File: src/rtl/uart_echo_ctrl_if.sv
// Byte-stream handshake between the UART RX/TX blocks and the echo controller.
// The RX side presents strobed bytes; the TX side drains the controller with valid/ready.
interface uart_echo_ctrl_if;
  logic [7:0] rx_data;
  logic       rx_valid;
  logic [7:0] tx_data;
  logic       tx_valid;
  logic       tx_ready;

  modport master (
    output rx_data, rx_valid, tx_ready,
    input  tx_data, tx_valid
  );

  modport slave (
    input  rx_data, rx_valid, tx_ready,
    output tx_data, tx_valid
  );
endinterface

File: src/rtl/uart_echo_ctrl.sv
// Echo FIFO plus in-band escape parser for the UART top level.
// Mode changes wait until the echo path is empty, so every byte leaves at one setting.
module uart_echo_ctrl #(
  parameter int FIFO_DEPTH = 16,
  parameter int MODE_W     = 4,
  parameter int MODE_RESET = 1
) (
  input  logic                        clk,
  input  logic                        rst_n,
  uart_echo_ctrl_if.slave             bus,
  output logic [MODE_W-1:0]           mode,
  output logic                        armed,
  output logic                        cmd_pending,
  output logic                        echo_en,
  output logic                        overflow,
  output logic [$clog2(FIFO_DEPTH):0] fifo_level
);
  localparam int PTR_W = $clog2(FIFO_DEPTH);
  localparam int LVL_W = PTR_W + 1;
  localparam logic [LVL_W-1:0] DEPTH_L = LVL_W'(FIFO_DEPTH);

  localparam logic [7:0] BYTE_ESC     = 8'hFF;
  localparam logic [7:0] BYTE_OVF_CLR = 8'hE0;
  localparam logic [7:0] BYTE_ECHO_OFF = 8'hE1;
  localparam logic [7:0] BYTE_ECHO_ON = 8'hE2;

  typedef enum logic {
    PS_IDLE,
    PS_ARMED
  } pstate_t;

  pstate_t           state_q, state_d;
  logic [MODE_W-1:0] pend_q;
  logic              pend_load;
  logic              cmd_pending_d;
  logic              echo_en_d;
  logic              ovf_clr;
  logic              is_esc;
  logic              is_mode_cmd;
  logic              apply;

  logic [7:0]        mem [FIFO_DEPTH];
  logic [PTR_W-1:0]  wr_ptr, rd_ptr;
  logic              push_req, push, pop, drop;

  // ---- FIFO handshake decode ----
  assign bus.tx_valid = (fifo_level != '0);
  assign bus.tx_data  = mem[rd_ptr];

  assign pop      = bus.tx_valid && bus.tx_ready;
  assign push_req = bus.rx_valid && echo_en;
  // A pop in the same cycle frees the slot, so a full FIFO can still accept.
  assign push     = push_req && ((fifo_level < DEPTH_L) || pop);
  assign drop     = push_req && !push;

  always_ff @(posedge clk) begin
    if (push) begin
      mem[wr_ptr] <= bus.rx_data;
    end
  end

  always_ff @(posedge clk or negedge rst_n) begin
    if (!rst_n) begin
      wr_ptr     <= '0;
      rd_ptr     <= '0;
      fifo_level <= '0;
    end else begin
      if (push) begin
        wr_ptr <= wr_ptr + PTR_W'(1);
      end
      if (pop) begin
        rd_ptr <= rd_ptr + PTR_W'(1);
      end
      case ({push, pop})
        2'b10:   fifo_level <= fifo_level + LVL_W'(1);
        2'b01:   fifo_level <= fifo_level - LVL_W'(1);
        default: fifo_level <= fifo_level;
      endcase
    end
  end

  // ---- escape parser ----
  assign is_esc      = (bus.rx_data == BYTE_ESC);
  assign is_mode_cmd = (&bus.rx_data[7:MODE_W]) && !is_esc;
  assign apply       = cmd_pending && (fifo_level == '0) && !bus.rx_valid && !push;
  assign armed       = (state_q == PS_ARMED);

  always_comb begin
    state_d       = state_q;
    pend_load     = 1'b0;
    cmd_pending_d = cmd_pending;
    echo_en_d     = echo_en;
    ovf_clr       = 1'b0;
    if (bus.rx_valid) begin
      case (state_q)
        PS_IDLE: begin
          if (is_esc) begin
            state_d = PS_ARMED;
          end
        end
        PS_ARMED: begin
          state_d = PS_IDLE;
          if (is_esc) begin
            state_d = PS_ARMED;
          end else if (is_mode_cmd) begin
            pend_load     = 1'b1;
            cmd_pending_d = 1'b1;
          end else if (bus.rx_data == BYTE_OVF_CLR) begin
            ovf_clr = 1'b1;
          end else if (bus.rx_data == BYTE_ECHO_OFF) begin
            echo_en_d = 1'b0;
          end else if (bus.rx_data == BYTE_ECHO_ON) begin
            echo_en_d = 1'b1;
          end
        end
        default: state_d = PS_IDLE;
      endcase
    end
    if (apply) begin
      cmd_pending_d = 1'b0;
    end
  end

  always_ff @(posedge clk) begin
    if (pend_load) begin
      pend_q <= bus.rx_data[MODE_W-1:0];
    end
  end

  always_ff @(posedge clk or negedge rst_n) begin
    if (!rst_n) begin
      state_q     <= PS_IDLE;
      cmd_pending <= 1'b0;
      echo_en     <= 1'b1;
      overflow    <= 1'b0;
      mode        <= MODE_W'(MODE_RESET);
    end else begin
      state_q     <= state_d;
      cmd_pending <= cmd_pending_d;
      echo_en     <= echo_en_d;
      // A clear command wins over a drop of that same command byte.
      if (ovf_clr) begin
        overflow <= 1'b0;
      end else if (drop) begin
        overflow <= 1'b1;
      end
      if (apply) begin
        mode <= pend_q;
      end
    end
  end
endmodule

File: src/flat_wrapper.sv
// flat-port wrapper written by rule: the top's interface ports become plain ports
module uart_echo_ctrl_flat 
#(
  parameter int FIFO_DEPTH = 16,
  parameter int MODE_W     = 4,
  parameter int MODE_RESET = 1
)
  (clk, rst_n, mode, armed, cmd_pending, echo_en, overflow, fifo_level, bus_rx_data, bus_rx_valid, bus_tx_ready, bus_tx_data, bus_tx_valid);
  uart_echo_ctrl_if bus_i ();
  input  logic clk;
  input  logic rst_n;
  output logic [MODE_W-1:0] mode;
  output logic armed;
  output logic cmd_pending;
  output logic echo_en;
  output logic overflow;
  output logic [$clog2(FIFO_DEPTH):0] fifo_level;
  input wire logic [$bits(bus_i.rx_data)-1:0] bus_rx_data;
  input wire logic [$bits(bus_i.rx_valid)-1:0] bus_rx_valid;
  input wire logic [$bits(bus_i.tx_ready)-1:0] bus_tx_ready;
  output wire logic [$bits(bus_i.tx_data)-1:0] bus_tx_data;
  output wire logic [$bits(bus_i.tx_valid)-1:0] bus_tx_valid;
  assign bus_i.rx_data = bus_rx_data;
  assign bus_i.rx_valid = bus_rx_valid;
  assign bus_i.tx_ready = bus_tx_ready;
  assign bus_tx_data = bus_i.tx_data;
  assign bus_tx_valid = bus_i.tx_valid;
  uart_echo_ctrl #(.FIFO_DEPTH(FIFO_DEPTH), .MODE_W(MODE_W), .MODE_RESET(MODE_RESET)) u_core (.clk(clk), .rst_n(rst_n), .bus(bus_i), .mode(mode), .armed(armed), .cmd_pending(cmd_pending), .echo_en(echo_en), .overflow(overflow), .fifo_level(fifo_level));
endmodule
File: config.mk
export PLATFORM = asap7
export DESIGN_NAME = uart_echo_ctrl_flat
export DESIGN_NICKNAME = d
export VERILOG_FILES = /design/src/rtl/uart_echo_ctrl_if.sv /design/src/rtl/uart_echo_ctrl.sv /design/src/flat_wrapper.sv
export SDC_FILE = /design/constraint.sdc
export NUM_CORES = 1
export LEC_CHECK = 0
export ABC_AREA = 1
export BUFFER_PORTS_ARGS = -buffer_cell BUFx4_ASAP7_75t_R
export CAP_MARGIN = 10
export CORE_UTILIZATION = 62
export CORNER = BC
export CTS_CLUSTER_SIZE = 14
export DETAILED_ROUTE_END_ITERATION = 6
export PLACE_DENSITY = 0.82
export SETUP_SLACK_MARGIN = 40.0
export SYNTH_ARGS = -nofsm -noshare
export SYNTH_HDL_FRONTEND = slang
export SYNTH_SLANG_ARGS = --single-unit
File: constraint.sdc
# times in ps, capacitances in fF
create_clock -name clk -period 340 [get_ports clk]
set_input_delay 17 -clock clk [delete_from_list [all_inputs] [get_ports clk]]
set_output_delay 17 -clock clk [all_outputs]
set_load 1 [all_outputs]
Word-level counts from Yosys, hierarchy flattened

Memory sizes are Yosys's and may differ from the RTL's.
Index checks and enable logic that the tools add are counted.

Bits in registers: 25
Bits in writable memories: 128
Memories kept: 1
Logic and storage cells: 70
Output and inout port bits: 22

$add $sub $neg: 4
Eq/ne operators: 7
Bitwise operators: 3
Reductions and logical operators: 23
Order comparisons: 1
Multiplexer cells: 22

Memories:

| memory     | depth | bits a word | rd ports | clocked after Yosys merged registers in | write ports | line                 | text |
|---|---|---|---|---|---|---|---|
| u_core.mem | 16    | 8           | 1        | 0                                       | 1           | uart_echo_ctrl.sv:42 | `logic [7:0] mem [FIFO_DEPTH];` |

Operator list:

| operator                                            | number |
|---|---|
| equality test 8 bit, second input constant          | 4 |
| 2-to-1 mux 1 bit                                    | 21 |
| nonzero test 2 bit                                  | 6 |
| one-hot mux 5 bit (2 select lines)                  | 1 |
| adder 4 x 1 -> 4 bit, second input constant         | 2 |
| logical AND 1 bit                                   | 8 |
| AND reduction 4 bit                                 | 2 |
| AND reduction 6 bit                                 | 1 |
| adder 5 x 1 -> 5 bit, second input constant         | 1 |
| zero test 5 bit                                     | 1 |
| less-than comparator 5 bit, second input constant   | 1 |
| nonzero test 5 bit                                  | 1 |
| subtractor 5 x 1 -> 5 bit, second input constant    | 1 |
| zero test 1 bit                                     | 3 |
| NOT 1 bit                                           | 3 |
| equality test 2 x 1 -> 1 bit, second input constant | 1 |
| equality test 2 bit, second input constant          | 1 |
| inequality test 2 bit, second input constant        | 1 |
| logical OR 1 bit                                    | 1 |

Logic depth before layout (Yosys ltp)

Gate-level depths: netlist (run 1).

Word-level depth: 8
Depth in mapped cells: 12

Worst setup path after synthesis (run 1)

OpenSTA, ideal clock, no wires.

Path type: register to register
Start: register u_core.fifo_level[3]
End: register u_core.fifo_level[3]
Arrival time: 275.7 ps
Required time: 325.0 ps
Cell stages (with the launch flop): 13
Slack: 49.3 ps
Clock period less this slack: 290.7 ps
Cells stage by stage: DFFASRHQNx1 > NAND2x1 > NOR2x1 > AOI21x1 > NAND2x2 > INVx1 > FAx1 > INVx1 > FAx1 > XOR2x2 > AO21x1 > NAND2x1 > NAND2x1

Word-level cells in the longest chain between the ends: 6
Elaborated cells between the ends (all ways): 11
Those cells by class: add/sub (2); order compare (1); eq/ne (2); mux (1); reduce/logical (5)

RTL lines:

| item                                                               | line                 | text |
|---|---|---|
| start, declared                                                    | uart_echo_ctrl.sv:16 | `output logic [$clog2(FIFO_DEPTH):0] fifo_level` |
| start signal, assigned                                             | uart_echo_ctrl.sv:75 | `2'b10: fifo_level <= fifo_level + LVL_W'(1);` |
| start signal, assigned                                             | uart_echo_ctrl.sv:76 | `2'b01: fifo_level <= fifo_level - LVL_W'(1);` |
| start signal, assigned                                             | uart_echo_ctrl.sv:77 | `default: fifo_level <= fifo_level;` |
| branches (longest 6 deep; another with less-than comparator 5 bit) | --                   |  |

Several ways; the timed one is not identified.
A chain may end at the register's enable or synchronous reset.

Worst setup path in the final report (run 1)

Start: register u_core.rd_ptr[0]
End: output port bus_tx_data[0]

Word-level cells in the longest chain between the ends: 1

RTL lines:

| item                   | line                 | text |
|---|---|---|
| start, declared        | uart_echo_ctrl.sv:43 | `logic [PTR_W-1:0] wr_ptr, rd_ptr;` |
| start signal, assigned | uart_echo_ctrl.sv:72 | `rd_ptr <= rd_ptr + PTR_W'(1);` |
| memory (16 x 8 bit)    | --                   |  |
| end, declared          | flat_wrapper.sv:21   | `output wire logic [$bits(bus_i.tx_data)-1:0] bus_tx_data;` |

Every way passes these cells.

==> results.toml, run 1 <==
[layout]
final_nets = 1097
stdcell_count = 1202
diodes = 0
drive_gt1_share_pct = 14.1
syn_to_final_growth_pct = 8.72

[worst_setup_path]
slowest_delay_ps = 60
reg2reg_from = "u_core.fifo_level[4]"
crit_family = "buffers and inverters"
r2r-end = "u_core.fifo_level[3]"
worstPathRequired_ps = 323
cp-end-kind = "output pin"
cp-start-kind = "flip-flop"
crit_top_cell = "NAND2x1"
slowest_stage = "DFFASRHQNx1"
crit_chain = "INVx2 > BUFx3 > NAND2x1 > AO21x1 > AOI21x1 > OAI21x1 > NAND2x1 > BUFx4"
cp_data_arrival_time_ps = 276
critPathBufInv = 3
worst-setup-path-type = "flip-flop to output pin"
ff2ff_path_depth = 12
r2r_slack_ps = 55
crit_fanout = 14

[sta]
fmax_mhz = 3420
finalCritPeriodShare_pct = 86.1
worstMarginPinSlew_ps = 156
maxSlewViolCount = 0
rsz0062_at_grt = "true"
setup_violations = 0
relSlewSlack_pct = 51.2
fin_crit_ps = 293
finClkSkew_ps = 3.71
setup_tns_ps = 0
hold_violations = 0

[min_path]
hold_end = "u_core.mem[5][1]"
hold_path.class = "input port to flip-flop"
min_from = "bus_rx_data[1]"
whs_path_depth = 3

[power]
p_leak_nw = 83.2
vdd_ir_drop_max_mv = 9.97
p_per_area_nw_per_um2 = 31600

[floorplanning]
die_area_um2 = 271
start_util_pct = 62.8
die_h_um = 16.5
fp-row-count = 53
die_w_um = 16.5
ios = 34
core-area_um2 = 206

[routing]
initialDrtViolationCount = 224
via_per_inst = 7.12
route.detailed.drc = 0
antenna_left = 0
wire_per_inst_um = 2.01
first_pass_iters = 4
num_vias = 8563
wl_um = 2420

[grt]
gr-usage-m4_pct = 2.58
grt_util_all_layers_pct = 11.3
grt_max_degree = 34
top_usage_layer = "M2"
m3_usage_pct = 23.0
m2_usage_pct = 27.6
overflow = 0
grt_pass1_vias = 7947
grt_pass1_wl_um = 3890

[cts]
clockBufferDepth = 2
cts.sinks = 153
clock_latency_ps = 62
h-tree-depth = 4
cts_buffers = 17
clkTransAtPathRegs_ps = 13
cts-root-buf = "BUFx4"
cts_tree = "done"

[yosys]
seq_area_frac_synth_pct = 35.9
netlist_area_um2 = 130
netlist.area_leader.share_pct = 29.7
synth_top_cell_by_area = "DFFHQNx1"
ys_warn_count = 1
syn_avg_cell_area_um2 = 0.124
ys_ff_latch = 153
synth_cell_types = 28
yosys-top-cells-area = "DFFHQNx1 30%, NAND2x1 17%, NAND3x1 9.0%, AO21x1 6.5%, DFFASRHQNx1 6.1%"
syn_inst = 1041

[job]
maxCapViolCount = 0

[placed_design]
dp.cells = 1141
io_buffers = 33
place.gp.congestion = 0.567
hpwl_um = 1580

[status]
outcome = "complete, no violations"
-- flip-flops by register name, indices dropped and copies added, names as in the netlist --
signal              cells
u_core.mode             4
u_core.mem            128
u_core.armed            1
u_core.cmd_pending      1
u_core.fifo_level       5
u_core.pend_q           4
u_core.rd_ptr           4
u_core.wr_ptr           4
u_core.echo_en          1
u_core.overflow         1
-- final cells by class --
cell class,count,area [um^2]
repair buffers,81,7.55
inverters,124,5.51
clock inverters,6,0.452
clock buffers,26,5.93
flip-flops and latches,153,46.5
tie cells,21,0.919
multi-input cells,685,71.0
well taps,106,3.09
fillers,1038,65.4
-- layer usage --
| layer | vias up | routed length (um) |
|---|---|---|
| M1 | 3377 | - |
| M2 | 4648 | 900 |
| M3 | 488 | 1220 |
| M4 | 48 | 259 |
| M5 | 2 | 40 |
| M6 | 0 | 2 |
| M7 | - | 0 |
-- worst register-to-register path: cells and delay by family (launching register included) --
family | cells | stage delay [ps]
simple gates | 5 | 69
flops | 1 | 57
fa+ha+maj | 2 | 51
buf+inv | 3 | 49
xor+xnor | 1 | 32
compound gates | 1 | 13
-- repair_timing --
action	in CTS	in global routing
setup endpoints to repair	9	9
setup buffers	4	6
gates resized for setup	0	3
endpoints found under the hold margin	123	2
hold buffers	18	1
pin swaps	2	1
-- synth_stat cells (all sizes together) --
cell type,n
AND2,4
AND3,9
AO21,96
AOI21,60
AOI22,6
BUF,78
DFFASRHQN,21
DFFHQN,132
FA,2
INV,124
NAND2,254
NAND3,73
NOR2,69
NOR3,1
OA21,17
OAI21,55
OR2,1
OR4,32
TIEHI,1
XOR2,6
-- cell families after synthesis --
group,synth area share [%]
flops,35.9
other cells,0.0338
fa+ha+maj,0.315
buf+inv,9.37
compound gates,18.8
xor+xnor,0.743
simple gates,34.8
-- worst max-delay path by stage --
stage	start	cells after the start	to	slack (ps)
after floorplan	u_core.fifo_level[3]	12	u_core.fifo_level[3]	49
after detailed placement	u_core.fifo_level[3]	12	u_core.fifo_level[3]	26
after CTS	u_core.fifo_level[3]	12	u_core.fifo_level[3]	41
after global routing	u_core.rd_ptr[0]	8	bus_tx_data[0]	38
after global placement	u_core.fifo_level[3]	12	u_core.fifo_level[3]	37
final	u_core.rd_ptr[0]	8	bus_tx_data[0]	47
-- placed cells by master (no fill, tap or decap), drive strengths merged, types with 21 or more instances in the layout --
master     count
INV          130
AOI21         60
NAND3         73
NAND2        254
BUF          107
TIEHI         21
DFFHQN       132
NOR2          69
OR4           32
OAI21         55
AO21          96
DFFASRHQN     21
-- through the flow --
stage	setup WS [ps]	hold WS (ps)	utilization (%)	power (W)	area [um^2]
6_report	47.3	1.31	68.3	0.00445	141
3_5_place_dp	26.4	25.3	64.1	0.00364	132
2_1_floorplan	49.3	-8.79	-	0.00336	130
5_1_grt	38.3	0.276	68.3	0.00458	141
3_3_place_gp	36.8	25.9	64.1	0.00362	132
4_1_cts	40.9	0.389	68.0	0.00443	140
-- power breakdown --
part           internal [W]  leakage, nW  switching (W)
logic              0.000846         54.2        0.00134
clock network      0.000503         6.06       0.000282
registers           0.00127         22.9       0.000204
total               0.00261         83.2        0.00183
Power figures use the tool's default switching activity.
==> inputs of run 2 (changes only) <==
--- a/config.mk
+++ b/config.mk
@@ -8,10 +8,12 @@
 export ABC_AREA = 1
 export BUFFER_PORTS_ARGS = -buffer_cell BUFx4_ASAP7_75t_R
 export CAP_MARGIN = 10
+export CORE_ASPECT_RATIO = 2
 export CORE_UTILIZATION = 62
 export CORNER = BC
 export CTS_CLUSTER_SIZE = 14
 export DETAILED_ROUTE_END_ITERATION = 6
+export HOLD_SLACK_MARGIN = 2.0
 export PLACE_DENSITY = 0.82
 export SETUP_SLACK_MARGIN = 40.0
 export SYNTH_ARGS = -nofsm -noshare
==> results.toml, run 2 (synthesis results as in run 1) <==
[status]
outcome = "complete, no violations"

[placed_design]
place.gp.congestion = 0.559
hpwl_um = 1750
io_buffers = 33
dp.cells = 1187

[sta]
finalCritPeriodShare_pct = 86.1
setup_violations = 0
hold_ws_ps = 4.47
finClkSkew_ps = 4.03
rsz0062_at_grt = "false"
maxSlewViolCount = 0
worstMarginPinSlew_ps = 129
relSlewSlack_pct = 59.8
setup_tns_ps = 0
hold_violations = 0
fin_crit_ps = 293
fmax_mhz = 3420

[power]
p_leak_nw = 82.5
p_per_area_nw_per_um2 = 30800
vdd_ir_drop_max_mv = 9.50

[worst_setup_path]
r2r-end = "u_core.fifo_level[3]"
cp_data_arrival_time_ps = 276
reg2reg_from = "u_core.fifo_level[4]"
cp-end-kind = "output pin"
cp-start-kind = "flip-flop"
crit_fanout = 23
worstPathRequired_ps = 323
worst-setup-path-type = "flip-flop to output pin"
ff2ff_path_depth = 12
r2r_slack_ps = 56

[grt]
top_usage_layer = "M3"
m2_usage_pct = 22.5
overflow = 0
grt_util_all_layers_pct = 11.7
grt_pass1_vias = 8153
m3_usage_pct = 28.4
grt_pass1_wl_um = 4060
gr-usage-m4_pct = 2.71
grt_max_degree = 58

[floorplanning]
start_util_pct = 63.0
core-area_um2 = 206
fp-row-count = 75
die_h_um = 22.4
die_area_um2 = 274
ios = 34
die_w_um = 12.2

[layout]
reg_top3 = "u_core.mem (128), u_core.fifo_level (5)"
regMostFlops = "u_core.mem"
diodes = 0
layout_commonest_cell = "NAND2x1"
fillers = 1061
layout_common_cells = "246 x NAND2x1, 132 x DFFHQNx1, 120 x INVx1, 96 x AO21x1, 73 x NAND3x1"
syn_to_final_growth_pct = 9.38
largest_reg_flops = 128
multiInputGateArea_um2 = 71.2
final_nets = 1102
stdcell_count = 1251
drive_gt1_share_pct = 14.9
regArea_um2 = 46.5

[min_path]
min_from = "bus_rx_data[0]"
hold_path.class = "input port to flip-flop"
hold_end = "u_core.mem[7][0]"
whs_path_depth = 3

[routing]
m2_length_um = 796
num_vias = 8599
wl_m3_um = 1550
initialDrtViolationCount = 137
wl_m4_um = 214
wire_per_inst_um = 2.08
route.detailed.drc = 0
wl_um = 2600
antenna_left = 0
via_per_inst = 6.87
first_pass_iters = 4

[cts]
cts.sinks = 153
clockBufferDepth = 2
clock_latency_ps = 63
cts-root-buf = "BUFx4"
cts_buffers = 17
cts_tree = "done"
h-tree-depth = 4
clkTransAtPathRegs_ps = 11

[job]
maxCapViolCount = 0
==> run 2: per-layer routing <==
metal / vias up / part of all wire [%]
M3: 428 / 60
M5: 0 / 1.3
M6: 0 / 0
M7: - / 0
M2: 4755 / 31
M4: 29 / 8.2
M1: 3387 / -
==> run 2: worst max path at each step <==
stage	endpoint	from	cells past startpoint	slack, ps
2_1_floorplan	u_core.fifo_level[3]	u_core.fifo_level[3]	12	49
3_3_place_gp	u_core.fifo_level[3]	u_core.fifo_level[3]	12	53
3_5_place_dp	u_core.fifo_level[3]	u_core.fifo_level[3]	12	49
4_1_cts	bus_tx_data[7]	u_core.rd_ptr[0]	7	41
5_1_grt	bus_tx_data[4]	u_core.rd_ptr[0]	9	37
6_report	bus_tx_data[4]	u_core.rd_ptr[0]	9	47
==> run 2: layout make-up <==
| type | count | area share (%) |
|---|---|---|
| clock buffers | 28 | 3.52 |
| clock inverters | 4 | 0.206 |
| inverters | 124 | 3.92 |
| multi-input cells | 685 | 50.2 |
| flip-flops and latches | 153 | 32.8 |
| well taps | 150 | 3.09 |
| tie cells | 21 | 0.648 |
| repair buffers | 86 | 5.63 |
==> run 2: worst max-delay path, stage by stage, from the launching register on <==
cell         delay [ps]
DFFASRHQNx1          52
BUFx3                23
INVx5                20
BUFx6f               27
NAND2x1               8
AO21x1               17
AOI21x1              11
OAI21x1              11
NAND2x1              16
BUFx4                20
==> run 2: timing repair <==
action	CTS	global route
resized for setup	6	5
cloned	0	1
pin swaps	0	12
endpoints found under the setup margin	8	9
hold buffers	23	2
hold endpoints to repair	129	7
setup buffers	0	6
==> run 2: through the flow <==
step	setup slack (ps)	util (%)	power, W	cell area [um^2]
3_3_place_gp	52.8	65.0	0.00364	134
2_1_floorplan	49.3	-	0.00336	130
3_5_place_dp	48.7	65.0	0.00366	134
4_1_cts	40.5	68.5	0.00433	141
6_report	47.4	68.9	0.00437	142
5_1_grt	37.5	68.9	0.00450	142
==> run 2: report_power, final <==
part / switching [W] / internal [W] / total, W
logic: 0.00138 / 0.000856 / 0.00223
registers: 0.000200 / 0.00127 / 0.00147
clock network: 0.000264 / 0.000401 / 0.000666
total: 0.00184 / 0.00252 / 0.00437
==> inputs of run 3 (changes only) <==
--- a/config.mk
+++ b/config.mk
@@ -9,13 +9,14 @@
 export BUFFER_PORTS_ARGS = -buffer_cell BUFx4_ASAP7_75t_R
 export CAP_MARGIN = 10
 export CORE_ASPECT_RATIO = 2
+export CORE_MARGIN = 3
 export CORE_UTILIZATION = 62
 export CORNER = BC
 export CTS_CLUSTER_SIZE = 14
 export DETAILED_ROUTE_END_ITERATION = 6
 export HOLD_SLACK_MARGIN = 2.0
 export PLACE_DENSITY = 0.82
-export SETUP_SLACK_MARGIN = 40.0
+export SETUP_SLACK_MARGIN = 50.0
 export SYNTH_ARGS = -nofsm -noshare
 export SYNTH_HDL_FRONTEND = slang
 export SYNTH_SLANG_ARGS = --single-unit
==> results.toml, run 3 (synthesis results as in run 1) <==
[sta]
fmax_mhz = 3540
hold_violations = 0
setup_tns_ps = 0
setup_violations = 0
finalCritPeriodShare_pct = 83.1
worstMarginPinSlew_ps = 159
finClkSkew_ps = 4.22
relSlewSlack_pct = 50.4
fin_crit_ps = 283
rsz0062_at_grt = "true"
maxSlewViolCount = 0
hold_ws_ps = 3.85

[power]
vdd_ir_drop_max_mv = 11.1
p_per_area_nw_per_um2 = 31300
report.power.total_w = 0.00450
p_leak_nw = 84.7

[layout]
largest_reg_flops = 128
finalInstanceArea_um2 = 144
reg_top3 = "u_core.mem (128), u_core.fifo_level (5)"
diodes = 0
regMostFlops = "u_core.mem"
stdcell_count = 1258
layout_common_cells = "248 x NAND2x1, 132 x DFFHQNx1, 120 x INVx1, 96 x AO21x1, 73 x NAND3x1"
fillers = 1036
final_nets = 1113
syn_to_final_growth_pct = 11.0
layout_commonest_cell = "NAND2x1"
drive_gt1_share_pct = 15.5

[routing]
wire_per_inst_um = 2.18
num_vias = 8714
route.detailed.drc = 0
via_per_inst = 6.93
antenna_left = 0
wl_um = 2750
initialDrtViolationCount = 164
first_pass_iters = 4

[grt]
m2_usage_pct = 14.5
grt_pass1_wl_um = 4190
gr-usage-m4_pct = 2.34
m3_usage_pct = 17.8
grt_max_degree = 44
top_usage_layer = "M3"
overflow = 0
grt_util_all_layers_pct = 7.60
grt_pass1_vias = 7990

[floorplanning]
start_util_pct = 63.9
ios = 34
core-area_um2 = 203
fp-row-count = 74
die_w_um = 16.2
die_area_um2 = 429
die_h_um = 26.4

[worst_setup_path]
crit_fanout = 12
endpoint = "bus_tx_data[1]"
critPathBufInv = 3
slowest_stage = "DFFASRHQNx1"
r2r_slack_ps = 61
slowest_delay_ps = 45
crit_chain = "INVx2 > BUFx3 > AOI21x1 > OAI21x1 > AOI21x1 > OAI21x1 > NAND2x1 > BUFx4"
reg2reg_from = "u_core.fifo_level[4]"
cp-start-kind = "flip-flop"
ff2ff_path_depth = 12
worstPathRequired_ps = 323
r2r-end = "u_core.fifo_level[3]"
crit_family = "buffers and inverters"
path_depth = 8
cp-end-kind = "output pin"
worst-setup-path-type = "flip-flop to output pin"
critPathLaunch = "u_core.rd_ptr[1]"
cp_data_arrival_time_ps = 266

[placed_design]
placed_area_um2 = 134
place.gp.congestion = 0.560
hpwl_um = 1800
io_buffers = 33
dp.cells = 1186

[cts]
cts-root-buf = "BUFx4"
clockBufferDepth = 2
clkTransAtPathRegs_ps = 13
clock_latency_ps = 64
cts.sinks = 153
cts_buffers = 17
cts_tree = "done"
h-tree-depth = 4

[status]
outcome = "complete, no violations"

[job]
maxCapViolCount = 0

[min_path]
hold_path.class = "input port to flip-flop"
run 3: cell count changes in the layout (fill, tap and decap cells not counted), moves of 2 or more:
cell	previous run	this run
BUFx4	35	33
NAND2x2	8	6
BUFx24	0	2
BUFx3	23	27
NAND2x1	246	248
BUFx16f	0	2
run 3: per-stage QoR:
stage               setup WS, ps  util (%)
CTS                         51.3      70.3
global placement            39.9      65.9
floorplan                   53.8         -
detailed placement          35.7      65.9
global route                47.5      70.9
finish                      57.4      70.9
run 3: how the worst min path moves through the flow:
stage	end	slack, ps	depth (start not counted)	start
after floorplan	u_core.echo_en	-9	0	rst_n
after global placement	u_core.mode[2]	25	1	rst_n
after detailed placement	u_core.mode[2]	25	1	rst_n
after CTS	u_core.mem[5][0]	2	3	bus_rx_data[0]
after global routing	u_core.mem[4][0]	2	3	bus_rx_data[0]
final	u_core.mem[5][0]	4	3	bus_rx_data[0]
run 3: final cells by class:
cell class                      instances  area (um^2)  area share (%)
Multi-Input combinational cell        685         71.1            49.4
Sequential cell                       153         46.5            32.3
Timing Repair Buffer                   97         9.93            6.90
Inverter                              124         5.55            3.86
Clock buffer                           25         5.21            3.62
Tap cell                              148         4.32            3.00
Tie cell                               21        0.919           0.639
Clock inverter                          5        0.335           0.233
run 3: tightest hold or removal path: stages:
cell and delay (ps):
BUFx2 10, BUFx4 27, AO21x1 21
run 3: timing repair:
action / CTS / global route
endpoints found under the setup margin: 9 / 8
resized for setup: 11 / 5
pin swaps: 2 / 7
hold buffers: 27 / 0
cloned: 1 / 2
setup buffers: 5 / 7
endpoints found under the hold margin: 120 / 0
run 3: layer usage:
metal	wire [um]	share of wire, %	vias to the layer above
M4	281	10	39
M5	58	2.1	0
M1	-	-	3407
M2	837	30	4792
M7	0	0	-
M3	1570	57	476
M6	0	0	0
run 3: power by group:
| part | switching (W) | total (W) | leakage [nW] | internal (W) |
|---|---|---|---|---|
| logic | 0.00141 | 0.00233 | 56.6 | 0.000919 |
| clock network | 0.000268 | 0.000704 | 5.19 | 0.000436 |
| registers | 0.000203 | 0.00147 | 22.9 | 0.00127 |
| total | 0.00188 | 0.00450 | 84.7 | 0.00262 |
